**config.mk**
```make
export PLATFORM = asap7
export DESIGN_NAME = uart_transmitter
export DESIGN_NICKNAME = d
export VERILOG_FILES = /design/src/rtl/uart_pkg.sv /design/src/rtl/uart_tx_fifo.sv /design/src/rtl/uart_transmitter.sv
export SDC_FILE = /design/constraint.sdc
export NUM_CORES = 1
export LEC_CHECK = 0
export ABC_AREA = 1
export BUFFER_PORTS_ARGS = -buffer_cell BUFx2_ASAP7_75t_R
export CORE_ASPECT_RATIO = 0.7
export CORE_MARGIN = 1
export CORE_UTILIZATION = 55
export CORNER = WC
export DETAILED_ROUTE_END_ITERATION = 10
export HOLD_SLACK_MARGIN = 3.0
export PLACE_DENSITY = 0.77
export SYNTH_ARGS = -nofsm -noshare
export SYNTH_HDL_FRONTEND = slang
export SYNTH_SLANG_ARGS = --single-unit
export TNS_END_PERCENT = 100
```
**constraint.sdc**
```tcl
# times in ps, capacitances in fF
create_clock -name clk -period 402 [get_ports clk]
set_input_delay 20.1 -clock clk [delete_from_list [all_inputs] [get_ports clk]]
set_output_delay 20.1 -clock clk [all_outputs]
set_load 1 [all_outputs]
```
**src/rtl/uart_pkg.sv**
```systemverilog
// -----------------------------------------------------------------------------
// uart_pkg
//   Shared definitions for the UART transmitter slice: transmit FSM state
//   encoding, frame geometry and line levels.
//   Optional feature macro: UART_TX_PARITY_EN (adds a PARITY state, 8E1 frames).
//   In the default build the PARITY encoding exists but is never entered.
// -----------------------------------------------------------------------------
package uart_pkg;

  localparam int   DATA_BITS   = 8;
  localparam int   BIT_CNT_W   = $clog2(DATA_BITS);
  localparam logic IDLE_LEVEL  = 1'b1;
  localparam logic START_LEVEL = 1'b0;

  typedef enum logic [2:0] {
    IDLE   = 3'd0,
    START  = 3'd1,
    DATA   = 3'd2,
    PARITY = 3'd3,
    STOP   = 3'd4
  } tx_state_e;

endpackage

```
**src/rtl/uart_tx_fifo.sv**
```systemverilog
// -----------------------------------------------------------------------------
// uart_tx_fifo
//   Small synchronous FIFO buffering bytes between the CPU store port and the
//   serial shifter. Pointers carry one extra wrap bit so that full and empty
//   are distinguished by comparing the MSBs; pointers wrap naturally.
//   Read data is presented combinationally from the head entry.
//   Ports:
//     clk      in   system clock
//     rst      in   asynchronous active-low reset (empties the FIFO)
//     i_push   in   write i_data at the tail (ignored while full)
//     i_data   in   WIDTH-bit write data
//     i_pop    in   discard the head entry (ignored while empty)
//     o_data   out  head entry
//     o_full   out  all DEPTH entries occupied (from registered pointers)
//     o_empty  out  no entries (from registered pointers)
// -----------------------------------------------------------------------------
module uart_tx_fifo
  import uart_pkg::*;
#(
  parameter int DEPTH = 4,
  parameter int WIDTH = DATA_BITS
) (
  input  logic             clk,
  input  logic             rst,
  input  logic             i_push,
  input  logic [WIDTH-1:0] i_data,
  input  logic             i_pop,
  output logic [WIDTH-1:0] o_data,
  output logic             o_full,
  output logic             o_empty
);

  localparam int AW = $clog2(DEPTH);

  logic [AW:0]      r_wr_ptr;
  logic [AW:0]      r_rd_ptr;
  logic [WIDTH-1:0] r_mem [DEPTH];

  logic w_full;
  logic w_empty;
  logic w_push_ok;
  logic w_pop_ok;

  // Same index with different wrap bits means the writer has lapped the reader.
  assign w_full    = (r_wr_ptr[AW] != r_rd_ptr[AW]) &&
                     (r_wr_ptr[AW-1:0] == r_rd_ptr[AW-1:0]);
  assign w_empty   = (r_wr_ptr == r_rd_ptr);
  assign w_push_ok = i_push && !w_full;
  assign w_pop_ok  = i_pop && !w_empty;

  always_ff @(posedge clk or negedge rst) begin
    if (!rst) begin
      r_wr_ptr <= '0;
      r_rd_ptr <= '0;
    end else begin
      if (w_push_ok) r_wr_ptr <= r_wr_ptr + 1'b1;
      if (w_pop_ok)  r_rd_ptr <= r_rd_ptr + 1'b1;
    end
  end

  // Storage needs no reset: an entry is only read after it has been written.
  always_ff @(posedge clk) begin
    if (w_push_ok) r_mem[r_wr_ptr[AW-1:0]] <= i_data;
  end

  assign o_data  = r_mem[r_rd_ptr[AW-1:0]];
  assign o_full  = w_full;
  assign o_empty = w_empty;

endmodule

```
**src/rtl/uart_transmitter.sv**
```systemverilog
// -----------------------------------------------------------------------------
// uart_transmitter
//   Serialises bytes from the CPU's memory-mapped UART data register onto
//   FPGA_SERIAL_TX. Default frame is 8N1 (start, 8 data bits LSB first, stop).
//   A small FIFO decouples CPU stores from the line rate.
//   Optional feature macro: UART_TX_PARITY_EN -- when defined, an even parity
//   bit follows the data bits (8E1, 11-bit frame).
//   Handshake: a byte transfers on every rising edge where data_in_valid and
//   data_in_ready are both high; data_in_ready depends only on registered
//   FIFO state (never on data_in_valid), and a producer keeps data_in stable
//   while valid is high and ready is low.
//   Ports:
//     clk            in   system clock, rising edge
//     rst            in   asynchronous active-low reset
//     data_in        in   byte to transmit
//     data_in_valid  in   producer offers data_in
//     data_in_ready  out  FIFO not full
//     serial_out     out  UART line, idles high, driven from a flop
//     tx_busy        out  FIFO non-empty or frame in flight (registered)
// -----------------------------------------------------------------------------
module uart_transmitter
  import uart_pkg::*;
#(
  parameter int CLOCK_FREQ = 50_000_000,
  parameter int BAUD_RATE  = 115_200,
  parameter int FIFO_DEPTH = 4
) (
  input  logic                 clk,
  input  logic                 rst,
  input  logic [DATA_BITS-1:0] data_in,
  input  logic                 data_in_valid,
  output logic                 data_in_ready,
  output logic                 serial_out,
  output logic                 tx_busy
);

  localparam int SYMBOL_EDGE_TIME = CLOCK_FREQ / BAUD_RATE;
  localparam int BAUD_W = (SYMBOL_EDGE_TIME > 1) ? $clog2(SYMBOL_EDGE_TIME) : 1;
  localparam logic [BAUD_W-1:0]    BAUD_LAST = BAUD_W'(SYMBOL_EDGE_TIME - 1);
  localparam logic [BIT_CNT_W-1:0] BIT_LAST  = BIT_CNT_W'(DATA_BITS - 1);

  // State and datapath registers
  tx_state_e             r_state;
  logic [BAUD_W-1:0]     r_baud_cnt;
  logic [BIT_CNT_W-1:0]  r_bit_cnt;
  logic [DATA_BITS-1:0]  r_shift;
  logic                  r_serial;
  logic                  r_busy;

  // Next-state / control wires
  tx_state_e             w_next_state;
  logic [BIT_CNT_W-1:0]  w_bit_cnt_nxt;
  logic [DATA_BITS-1:0]  w_shift_nxt;
  logic                  w_serial_nxt;
  logic                  w_busy_nxt;
  logic                  w_symbol_end;
  logic                  w_push;
  logic                  w_pop;
  logic                  w_fifo_full;
  logic                  w_fifo_empty;
  logic [DATA_BITS-1:0]  w_fifo_data;

`ifdef UART_TX_PARITY_EN
  logic                  r_parity;
  logic                  w_parity_nxt;
`endif

  // ---------------------------------------------------------------------------
  // Transmit FIFO
  // ---------------------------------------------------------------------------
  assign w_push = data_in_valid && !w_fifo_full;

  uart_tx_fifo #(
    .DEPTH (FIFO_DEPTH),
    .WIDTH (DATA_BITS)
  ) u_fifo (
    .clk     (clk),
    .rst     (rst),
    .i_push  (w_push),
    .i_data  (data_in),
    .i_pop   (w_pop),
    .o_data  (w_fifo_data),
    .o_full  (w_fifo_full),
    .o_empty (w_fifo_empty)
  );

  assign w_symbol_end = (r_baud_cnt == BAUD_LAST);

  // ---------------------------------------------------------------------------
  // FSM next-state, pop and datapath updates
  // ---------------------------------------------------------------------------
  always_comb begin
    w_next_state  = r_state;
    w_pop         = 1'b0;
    w_shift_nxt   = r_shift;
    w_bit_cnt_nxt = r_bit_cnt;

    case (r_state)
      IDLE: begin
        if (!w_fifo_empty) begin
          w_pop         = 1'b1;
          w_shift_nxt   = w_fifo_data;
          w_bit_cnt_nxt = '0;
          w_next_state  = START;
        end
      end

      START: begin
        if (w_symbol_end) w_next_state = DATA;
      end

      DATA: begin
        if (w_symbol_end) begin
          w_shift_nxt = {1'b0, r_shift[DATA_BITS-1:1]};
          if (r_bit_cnt == BIT_LAST) begin
            w_bit_cnt_nxt = '0;
`ifdef UART_TX_PARITY_EN
            w_next_state  = PARITY;
`else
            w_next_state  = STOP;
`endif
          end else begin
            w_bit_cnt_nxt = r_bit_cnt + 1'b1;
          end
        end
      end

`ifdef UART_TX_PARITY_EN
      PARITY: begin
        if (w_symbol_end) w_next_state = STOP;
      end
`endif

      STOP: begin
        if (w_symbol_end) begin
          // Chain straight into the next frame when a byte is waiting.
          if (!w_fifo_empty) begin
            w_pop         = 1'b1;
            w_shift_nxt   = w_fifo_data;
            w_bit_cnt_nxt = '0;
            w_next_state  = START;
          end else begin
            w_next_state  = IDLE;
          end
        end
      end

      default: begin
        w_next_state = IDLE;
      end
    endcase
  end

  // Line level for the state being entered, so serial_out comes from a flop.
  always_comb begin
    w_serial_nxt = IDLE_LEVEL;
    case (w_next_state)
      START:   w_serial_nxt = START_LEVEL;
      DATA:    w_serial_nxt = w_shift_nxt[0];
`ifdef UART_TX_PARITY_EN
      PARITY:  w_serial_nxt = r_parity;
`endif
      default: w_serial_nxt = IDLE_LEVEL;
    endcase
  end

  // A pop never coincides with entering IDLE, so when the FSM heads to IDLE
  // the FIFO is empty afterwards exactly when it is empty now and no push lands.
  assign w_busy_nxt = (w_next_state != IDLE) || !w_fifo_empty || w_push;

  // ---------------------------------------------------------------------------
  // Registers
  // ---------------------------------------------------------------------------
  always_ff @(posedge clk or negedge rst) begin
    if (!rst) begin
      r_state    <= IDLE;
      r_baud_cnt <= '0;
      r_bit_cnt  <= '0;
      r_shift    <= '0;
      r_serial   <= IDLE_LEVEL;
      r_busy     <= 1'b0;
    end else begin
      r_state   <= w_next_state;
      r_bit_cnt <= w_bit_cnt_nxt;
      r_shift   <= w_shift_nxt;
      r_serial  <= w_serial_nxt;
      r_busy    <= w_busy_nxt;
      // Symbol timer restarts on every state change and at each bit boundary;
      // it is held at zero while idle.
      if ((w_next_state != r_state) || w_symbol_end || (r_state == IDLE)) begin
        r_baud_cnt <= '0;
      end else begin
        r_baud_cnt <= r_baud_cnt + 1'b1;
      end
    end
  end

`ifdef UART_TX_PARITY_EN
  // Parity is captured at load time because the shift register is consumed
  // by the time the parity bit goes out.
  assign w_parity_nxt = w_pop ? ^w_fifo_data : r_parity;

  always_ff @(posedge clk or negedge rst) begin
    if (!rst) begin
      r_parity <= 1'b0;
    end else begin
      r_parity <= w_parity_nxt;
    end
  end
`endif

  assign data_in_ready = !w_fifo_full;
  assign serial_out    = r_serial;
  assign tx_busy       = r_busy;

endmodule

```
==> flow_summary.json, run 1 <==
{
  "relSlewSlack_pct": 54.5,
  "cp_max_fo": 4,
  "final_util_pct": 73.1,
  "finalWorstSetupSlack_ps": -4.23,
  "synthSimpleGateAreaFrac_pct": 20.1,
  "grt_overflow_total": 0,
  "routed_via_density": 6.50,
  "synth_top_area_share_pct": 25.1,
  "clock.fmax_ghz": 2.46,
  "synth_comb_area_leader": "compound AO/OA/AOI/OAI gates",
  "end_kind": "register",
  "vias": 3412,
  "worst-path-stages": 10,
  "die_width_um": 13.0,
  "clock-skew-final_ps": 7.04,
  "synth-adder-area-share_pct": 0,
  "crit_family": "simple AND/OR/NAND/NOR gates",
  "cts.clk_slew.worst_paths_ps": 31,
  "path_cells": "INVx2 > AND2x2 > NAND2x2 > NOR2x2 > BUFx2 > AO21x1 > OAI21x1 > NOR2x1 > INVx1 > NAND2x1",
  "synth.area.top_cells": "DFFASRHQNx1 25%, DFFHQNx1 20%, OAI21x1 9.5%",
  "initial_utilization_pct": 56.5,
  "synth_xor_area_share_pct": 4.80,
  "synth_compound_gate_area_share_pct": 24.7,
  "ctsHtreeMaxLevel": 3,
  "ant_nets": 0,
  "synth_top_area_cell": "DFFASRHQNx1",
  "leakage_uw": 0.769,
  "placement_rows": 28,
  "wl_um": 899,
  "final-hold-violation-count": 0,
  "cts_buffer_depth": 2,
  "wl_m3_um": 409,
  "cp-start-kind": "register",
  "yosys-top-cells-count": "46 x NAND2x1, 38 x OAI21x1, 36 x INVx1",
  "crit_arrival_ps": 465,
  "final_area_um2": 60.6,
  "tritoncts": "done",
  "drc_errors": 0,
  "insertion_delay_ps": 90,
  "slowest_delay_ps": 105,
  "grt_max_degree": 21,
  "required_ps": 460,
  "drtIter0Drc": 61,
  "cts_root_buf": "BUFx4",
  "routed-wl-m4_um": 123,
  "m2_length_um": 347,
  "synth_ff_type": "DFFHQNx1",
  "synth_seq_cells": 63,
  "r2r-end": "serial_out",
  "yosys_warnings": 1,
  "ir_worst_vdd_uv": 5850,
  "grt_pass1_vias": 3096,
  "drive_above_1_share_pct": 38.6,
  "die_area_um2": 127,
  "min_path_type": "input port to asynchronous set/reset pin",
  "power.total_uw": 547,
  "reg2reg_depth": 10,
  "finalWeightedCongestion": 0.568,
  "port_buffers": 13,
  "fin_nets": 475,
  "place_area_um2": 53.4,
  "grt_pass1_wl_um": 1400,
  "timing.rr.start": "r_baud_cnt[0]",
  "crit_buf_inv": 3,
  "core_um2": 82.9,
  "post-synth-top-count-cell": "NAND2x1",
  "period_share_pct": 101,
  "rsz0062_at_grt": "true",
  "async_flop_share_pct": 49.2,
  "firstDrtPassIters": 3,
  "fin_crit_ps": 406,
  "syn_to_final_growth_pct": 29.3,
  "hpwl_um": 613,
  "syn_area_per_cell_um2": 0.142,
  "tightest_slew_ps": 146,
  "netlist_area_um2": 46.8,
  "slew_violations": 0,
  "setup_viol": 2,
  "clock-sinks": 63,
  "diodes": 0,
  "p_per_area_nw_per_um2": 9040,
  "outcome": "complete, but fails checks",
  "ys_types": 27,
  "ys_seq_area_share_pct": 45.0,
  "grtUsageTotal_pct": 8.67,
  "maxCapViolCount": 0,
  "wl_per_cell_um": 1.71,
  "die_h_um": 9.72,
  "worst-r2r-setup-slack_ps": -4,
  "violations": "setup timing",
  "io_pins": 14,
  "cpMaxStageDelayCell": "DFFASRHQNx1",
  "path_class": "register to register",
  "postSynthCellCount": 330,
  "cts_buffers": 9
}
[cell usage in the layout (no fill, tap or decap), types with 3 or more instances in the layout]
cell type,synthesis,routed
AND2x2,6,6
AND3x1,7,5
AO21x1,19,19
AO22x1,7,7
AOI21x1,11,11
AOI22x1,7,7
BUFx10,0,3
BUFx2,4,82
BUFx3,6,11
BUFx4,0,9
BUFx4f,0,4
BUFx6f,0,6
DFFASRHQNx1,31,31
DFFHQNx1,32,32
INVx1,36,33
INVx2,2,4
NAND2x1,46,40
NAND2x2,3,9
NOR2x1,19,17
NOR2x2,1,3
OA21x2,19,19
OAI21x1,38,38
OR3x1,13,13
TIEHIx1,1,31
XNOR2x2,7,7
XOR2x2,7,7
[kinds of logic after synthesis]
group | after synthesis
flip-flops | 63
AND/OR/NAND/NOR | 101
XOR/XNOR | 14
buffers and inverters | 48
other | 1
AO/OA/AOI/OAI | 103
[registers in the layout, indices dropped and copies added (netlist names)]
name and count:
u_fifo.r_rd_ptr 3, tx_busy 1, u_fifo.r_wr_ptr 3, r_baud_cnt 9, serial_out 1, r_shift 8
r_bit_cnt 3, u_fifo.r_mem 32, r_state 3
[how the worst max path moves through the flow]
stage,startpoint,end,slack [ps]
2_1_floorplan,u_fifo.r_rd_ptr[1],u_fifo.r_mem[1][6],-29
6_report,r_baud_cnt[0],serial_out,-4
4_1_cts,r_baud_cnt[3],r_baud_cnt[6],0.9
3_5_place_dp,r_baud_cnt[3],r_baud_cnt[6],-28
3_3_place_gp,r_baud_cnt[3],r_baud_cnt[5],-7
5_1_grt,u_fifo.r_rd_ptr[0],u_fifo.r_mem[1][2],-14
[timing repair]
| item | CTS | global route |
|---|---|---|
| hold buffers | 23 | 0 |
| gates cloned | 1 | 3 |
| endpoints found under the setup margin | 19 | 45 |
| hold endpoints to repair | 53 | 0 |
| setup buffers | 4 | 24 |
| gates resized for setup | 2 | 27 |
| pin swaps | 2 | 10 |
[through the flow]
stage / setup slack (ps) / cells / hold slack (ps) / setup TNS (ps)
after global routing: -13.6 / 525 / 7.56 / -263
after CTS: 0.933 / 498 / 7.26 / 0
after floorplan: -28.9 / 360 / -22.7 / -308
after detailed placement: -28.4 / 454 / 52.7 / -260
final: -4.23 / 525 / 7.70 / -5.95
after global placement: -7.20 / 454 / 51.1 / -62.5
[routing by layer]
metal	track usage [%]	up-vias	share of wire (%)
M7	0	-	0
M6	0	0	0
M5	2.43	0	2.0
M4	2.98	20	14
M3	15.3	183	45
M2	22.1	1885	39
M1	-	1324	-
[worst min-delay path, delay by kind of cell]
kind                   cells  cell delay [ps]
buffers and inverters      4              123
[power breakdown]
part / leakage [uW] / internal (uW) / switching [uW]
clock: 0.0338 / 66.8 / 50.2
combinational: 0.561 / 99.9 / 97.6
sequential: 0.174 / 201 / 30.8
total: 0.769 / 368 / 179
[area by class of cell]
cell class	instances	area, um2
clock buffers	15	1.85
clock inverters	1	0.0729
fillers	431	22.3
inverters	38	1.75
multi-input cells	218	24.1
flip-flops and latches	63	21.1
well taps	56	1.63
tie cells	31	1.36
repair buffers	103	8.66
Note: power is estimated with default switching activity, not from simulation.
==> run 2: changes to the inputs <==
CORE_UTILIZATION = 57   (was 55)
PLACE_DENSITY = 0.79   (was 0.77)
SYNTH_HIERARCHICAL = 1   (was unset)
SYNTH_MINIMUM_KEEP_SIZE = 0   (was unset)
==> run 2 against run 1 <==
The flow still finishes with violations (setup timing); non-clock buffer count increased by 20; sequential power down 11%; area after synthesis is 32% higher; critical path type unchanged; critical endpoint is now u_fifo/r_mem[3][5]; largest power group is now combinational logic.
==> flow_summary.json, run 2 <==
{
  "outcome": "complete, but fails checks",
  "violations": "setup timing",
  "synth_top_area_cell": "DFFASRHQNx1",
  "min_from": "data_in[5]",
  "reg2reg_depth": 11,
  "drtIter0Drc": 77,
  "min_path_type": "input port to register",
  "maxCapViolCount": 0,
  "grt_max_degree": 17,
  "ir_worst_vdd_uv": 3380,
  "synth_compound_gate_area_share_pct": 18.1,
  "worstHoldEndpoint": "u_fifo/r_mem[1][5]",
  "ant_nets": 0,
  "synth_ff_type": "DFFHQNx1",
  "end_kind": "register",
  "hpwl_um": 815,
  "synth_comb_area_leader": "simple AND/OR/NAND/NOR gates",
  "r2r-end": "u_fifo/r_mem[3][5]",
  "diodes": 0,
  "slew_violations": 0,
  "layout_common_cells": "84 x BUFx2, 59 x INVx1, 52 x OAI21x1, 36 x NAND2x2, 33 x NAND3x1",
  "async_flop_share_pct": 49.2,
  "synth_top_area_share_pct": 19.1,
  "ctsHtreeMaxLevel": 3,
  "fin_nets": 597,
  "postSynthCellCount": 445,
  "synth_seq_cells": 63,
  "cp-start-kind": "register",
  "synth_xor_area_share_pct": 4.50,
  "die_area_um2": 154,
  "cts_root_buf": "BUFx4",
  "placement_rows": 31,
  "grt_pass1_wl_um": 1840,
  "cts.clk_slew.worst_paths_ps": 31,
  "clock-skew-final_ps": 7.07,
  "io_pins": 14,
  "port_buffers": 13,
  "ys_types": 32,
  "final-hold-violation-count": 0,
  "cts_buffers": 9,
  "p_per_area_nw_per_um2": 9120,
  "wl_um": 1180,
  "ys_seq_area_share_pct": 34.2,
  "largest_reg_flops": 32,
  "tritoncts": "done",
  "yosys_warnings": 33,
  "power.total_uw": 694,
  "netlist_area_um2": 61.6,
  "die_width_um": 14.4,
  "cts_buffer_depth": 2,
  "insertion_delay_ps": 91,
  "instances_no_fill": 653,
  "timing.rr.start": "u_fifo/r_wr_ptr[0]",
  "hold_depth": 4,
  "synth.area.top_cells": "DFFASRHQNx1 19%, DFFHQNx1 15%, OAI21x1 9.8%",
  "grt_overflow_total": 0,
  "finalWorstSetupSlack_ps": -26.6,
  "setup_viol": 49,
  "rsz0062_at_grt": "true",
  "initial_utilization_pct": 59.5,
  "core_um2": 104,
  "relSlewSlack_pct": 66.1,
  "finalWeightedCongestion": 0.566,
  "die_h_um": 10.7,
  "yosys-top-cells-count": "63 x INVx1, 52 x OAI21x1, 40 x NOR2x1",
  "routed_via_density": 6.51,
  "drc_errors": 0,
  "grt_pass1_vias": 3867,
  "syn_area_per_cell_um2": 0.138,
  "period_share_pct": 107,
  "clock-sinks": 63,
  "tightest_slew_ps": 108,
  "worst-r2r-setup-slack_ps": -27,
  "syn_to_final_growth_pct": 23.5,
  "clock.fmax_ghz": 2.33,
  "synth-adder-area-share_pct": 0,
  "grtUsageTotal_pct": 9.52,
  "crit_arrival_ps": 498,
  "place_inst": 585,
  "wl_per_cell_um": 1.81,
  "fin_crit_ps": 429,
  "cp_max_fo": 6,
  "firstDrtPassIters": 4,
  "final_util_pct": 73.5,
  "vias": 4253,
  "leakage_uw": 0.917,
  "post-synth-top-count-cell": "INVx1",
  "synthSimpleGateAreaFrac_pct": 32.6,
  "path_class": "register to register",
  "drive_above_1_share_pct": 40.6,
  "layout.cells.most_common": "BUFx2",
  "required_ps": 472
}
[run 2: report_power, final]
part           leakage [uW]  internal (uW)  switching, uW
Clock                0.0263           50.4           52.3
Sequential            0.158            190           16.1
Combinational         0.732            163            221
[run 2: metrics by stage]
step                instance area [um2]  setup WS (ps)  hold WS (ps)  TNS [ps]
finish                             76.0          -26.6          6.75      -814
global route                       76.0          -38.4          3.20     -1466
floorplan                          63.0          -64.4         -22.7     -2197
detailed placement                 67.8          -18.5          42.3      -671
CTS                                73.4          -15.6          4.19      -508
global placement                   67.8          -13.0          41.9      -337
[run 2: critical path: stages (launching register included)]
cell	delay, ps
DFFASRHQNx1	108
XNOR2x1	46
NAND2x2	27
NOR2x1	24
INVx2	16
AND2x4	30
INVx2	12
AOI21x1	21
BUFx6f	40
BUFx6f	37
NAND3x1	24
NAND2x2	19
[run 2: timing repair]
item,in CTS,in global routing
gates cloned,5,2
pin swaps,12,38
setup buffers,11,17
resized for setup,37,23
hold buffers,18,0
setup endpoints to repair,60,59
hold endpoints to repair,48,0
[run 2: cell type report]
cell class | instances | area, um2
clock buffers | 13 | 1.43
multi-input cells | 284 | 35.3
repair buffers | 123 | 11.4
fillers | 483 | 27.5
tie cells | 31 | 1.36
flip-flops and latches | 63 | 21.1
clock inverters | 3 | 0.190
well taps | 62 | 1.81
inverters | 74 | 3.51
[run 2: worst max path at each step]
stage	from	slack, ps	depth (start not counted)	to
finish	u_fifo/r_wr_ptr[0]	-27	11	u_fifo/r_mem[3][5]
CTS	u_fifo/r_wr_ptr[2]	-16	10	u_fifo/r_mem[3][3]
floorplan	u_fifo/r_rd_ptr[0]	-64	12	u_fifo/r_wr_ptr[1]
detailed placement	u_fifo/r_wr_ptr[0]	-19	10	u_fifo/r_wr_ptr[1]
global route	u_fifo/r_wr_ptr[0]	-38	11	u_fifo/r_mem[0][5]
global placement	u_fifo/r_wr_ptr[0]	-13	10	u_fifo/r_wr_ptr[1]
[run 2: cell families after synthesis]
kind of cell / count (synthesis)
AO/OA/AOI/OAI: 98
XOR/XNOR: 17
buffers and inverters: 97
flip-flops: 63
other: 2
AND/OR/NAND/NOR: 168
[run 2: per-layer routing]
metal	track usage (%)	up-vias	routed length [um]
M7	0	-	0
M6	0	0	0
M5	2.37	0	22
M4	2.35	26	115
M3	18.2	226	572
M2	23.4	2361	469
M1	-	1640	-
==> run 3: changes to the inputs <==
TNS_END_PERCENT = 1   (was 100)
==> run 3 against run 2 <==
The run still ends with setup timing unresolved; via count is 6.0% lower; maximum frequency grew 1.1%; clock power is 9% lower.
==> flow_summary.json, run 3 (synthesis gave the netlist of run 2 again) <==
{
  "outcome": "complete, but fails checks",
  "violations": "setup timing",
  "insertion_delay_ps": 91,
  "end_kind": "register",
  "seqPwrFrac_pct": 31.3,
  "hold_depth": 4,
  "port_buffers": 13,
  "tightest_slew_ps": 109,
  "place_inst": 588,
  "die_h_um": 10.7,
  "slew_violations": 0,
  "cpMaxStageDelayCell": "DFFASRHQNx1",
  "wl_per_cell_um": 1.65,
  "setup_viol": 53,
  "p_per_area_nw_per_um2": 9160,
  "grt_pass1_vias": 3754,
  "instances_no_fill": 628,
  "ir_worst_vdd_uv": 3320,
  "p_int_uw": 380,
  "finalWorstSetupSlack_ps": -22.0,
  "io_pins": 14,
  "reg2reg_depth": 11,
  "layout.cells.most_common": "BUFx2",
  "drtIter0Drc": 50,
  "path_cells": "XNOR2x1 > NAND2x2 > NOR2x1 > INVx2 > AND2x4 > INVx2 > AOI21x1 > BUFx6f > BUFx6f > OAI21x1 > OAI21x1",
  "r2r-end": "u_fifo/r_wr_ptr[1]",
  "clock-skew-final_ps": 5.99,
  "cp_max_fo": 6,
  "worst-r2r-setup-slack_ps": -22,
  "slowest_delay_ps": 110,
  "grtUsageTotal_pct": 9.04,
  "worstHoldEndpoint": "u_fifo/r_mem[2][3]",
  "cts_root_buf": "BUFx4",
  "ant_nets": 0,
  "p_clk_share_pct": 14.2,
  "cp-start-kind": "register",
  "wl_um": 1040,
  "routed_via_density": 6.36,
  "crit_arrival_ps": 482,
  "drc_errors": 0,
  "min_path_type": "input port to register",
  "tritoncts": "done",
  "timing.rr.start": "u_fifo/r_rd_ptr[0]",
  "syn_to_final_growth_pct": 16.7,
  "cts_buffers": 9,
  "maxCapViolCount": 0,
  "drive_above_1_share_pct": 35.5,
  "grt_max_degree": 17,
  "cts_buffer_depth": 2,
  "largest_reg_flops": 32,
  "required_ps": 459,
  "relSlewSlack_pct": 65.9,
  "path_class": "register to register",
  "die_area_um2": 154,
  "clock.fmax_ghz": 2.36,
  "initial_utilization_pct": 59.5,
  "ctsHtreeMaxLevel": 3,
  "placement_rows": 31,
  "fin_crit_ps": 424,
  "diodes": 0,
  "leakage_uw": 0.818,
  "grt_overflow_total": 0,
  "swShare_pct": 42.1,
  "final-hold-violation-count": 0,
  "grt_pass1_wl_um": 1770,
  "cts.clk_slew.worst_paths_ps": 30,
  "firstDrtPassIters": 3,
  "p_comb_share_pct": 54.5,
  "clock-sinks": 63,
  "p_sw_uw": 277,
  "layout_common_cells": "76 x BUFx2, 61 x INVx1, 52 x OAI21x1, 37 x NOR2x1, 36 x NAND3x1",
  "tns_ps": -768,
  "vias": 3997,
  "min_from": "data_in[3]",
  "core_um2": 104,
  "period_share_pct": 105,
  "finalWeightedCongestion": 0.555,
  "hpwl_um": 810,
  "fin_nets": 572,
  "rsz0062_at_grt": "true",
  "die_width_um": 14.4
}
==> run 3: cell types whose count changed in the layout (fill, tap and decap cells not counted), moves of 3 or more <==
cell     before  now
BUFx2        84   76
NOR2x1       32   37
NOR2x2       13    8
BUFx12f       4    0
BUFx3        16   12
BUFx6f       18   14
NAND2x2      36   33
NAND3x1      33   36
NAND3x2       4    1
==> run 3: stage by stage <==
| stage | total power, uW | hold slack, ps | worst slack [ps] | utilization [%] | area, um2 |
|---|---|---|---|---|---|
| 2_1_floorplan | 510 | -22.7 | -64.4 | - | 62.9 |
| 3_3_place_gp | 545 | 41.0 | -28.6 | 65.6 | 67.9 |
| 3_5_place_dp | 549 | 41.2 | -33.1 | 65.6 | 67.9 |
| 4_1_cts | 657 | 3.18 | -19.5 | 69.1 | 71.6 |
| 5_1_grt | 682 | 3.10 | -39.1 | 69.4 | 71.9 |
| 6_report | 658 | 6.49 | -22.0 | 69.4 | 71.9 |
==> run 3: worst max path at each step <==
stage,start,endpoint,depth (start not counted)
after global placement,u_fifo/r_wr_ptr[0],u_fifo/r_mem[0][2],10
after global routing,r_baud_cnt[1],u_fifo/r_rd_ptr[1],10
after floorplan,u_fifo/r_rd_ptr[0],u_fifo/r_wr_ptr[1],12
after detailed placement,u_fifo/r_rd_ptr[0],r_shift[7],9
after CTS,u_fifo/r_rd_ptr[1],u_fifo/r_mem[3][5],11
final,u_fifo/r_rd_ptr[0],u_fifo/r_wr_ptr[1],11
==> run 3: power by group through the flow <==
stage | clock network, uW | logic (uW) | registers [uW]
final | 93.6 | 359 | 206
after global routing | 99.4 | 375 | 208
after CTS | 94.5 | 357 | 206
after detailed placement | 0 | 338 | 211
after global placement | 0 | 335 | 210
after floorplan | 0 | 300 | 210
==> run 3: repair_timing <==
item,CTS,global route
resized for setup,22,3
setup buffers,6,0
pin swaps,2,4
endpoints found under the setup margin,57,61
hold buffers,12,3
cloned,3,0
endpoints found under the hold margin,48,4
==> run 3: metal layers <==
metal | GRT usage [%] | wire (um) | up-vias
M7 | 0 | 0 | -
M6 | 0 | 0 | 0
M5 | 2.23 | 18 | 0
M4 | 2.37 | 97 | 19
M3 | 17.2 | 491 | 207
M2 | 22.2 | 428 | 2178
M1 | - | - | 1593
==> run 3: area by class of cell <==
cell class | instances | area, um2
Clock buffer | 14 | 1.33
Clock inverter | 2 | 0.117
Fill cell | 479 | 31.6
Inverter | 74 | 3.47
Multi-Input combinational cell | 283 | 34.3
Sequential cell | 63 | 21.1
Tap cell | 62 | 1.81
Tie cell | 31 | 1.36
Timing Repair Buffer | 99 | 8.46
==> run 3: worst max-delay path, delay by kind of cell, from the launching register on <==
| family | cells | cell delay, ps |
|---|---|---|
| buf+inv | 4 | 99 |
| compound gates | 3 | 54 |
| simple gates | 3 | 79 |
| xor+xnor | 1 | 46 |
| flops | 1 | 110 |
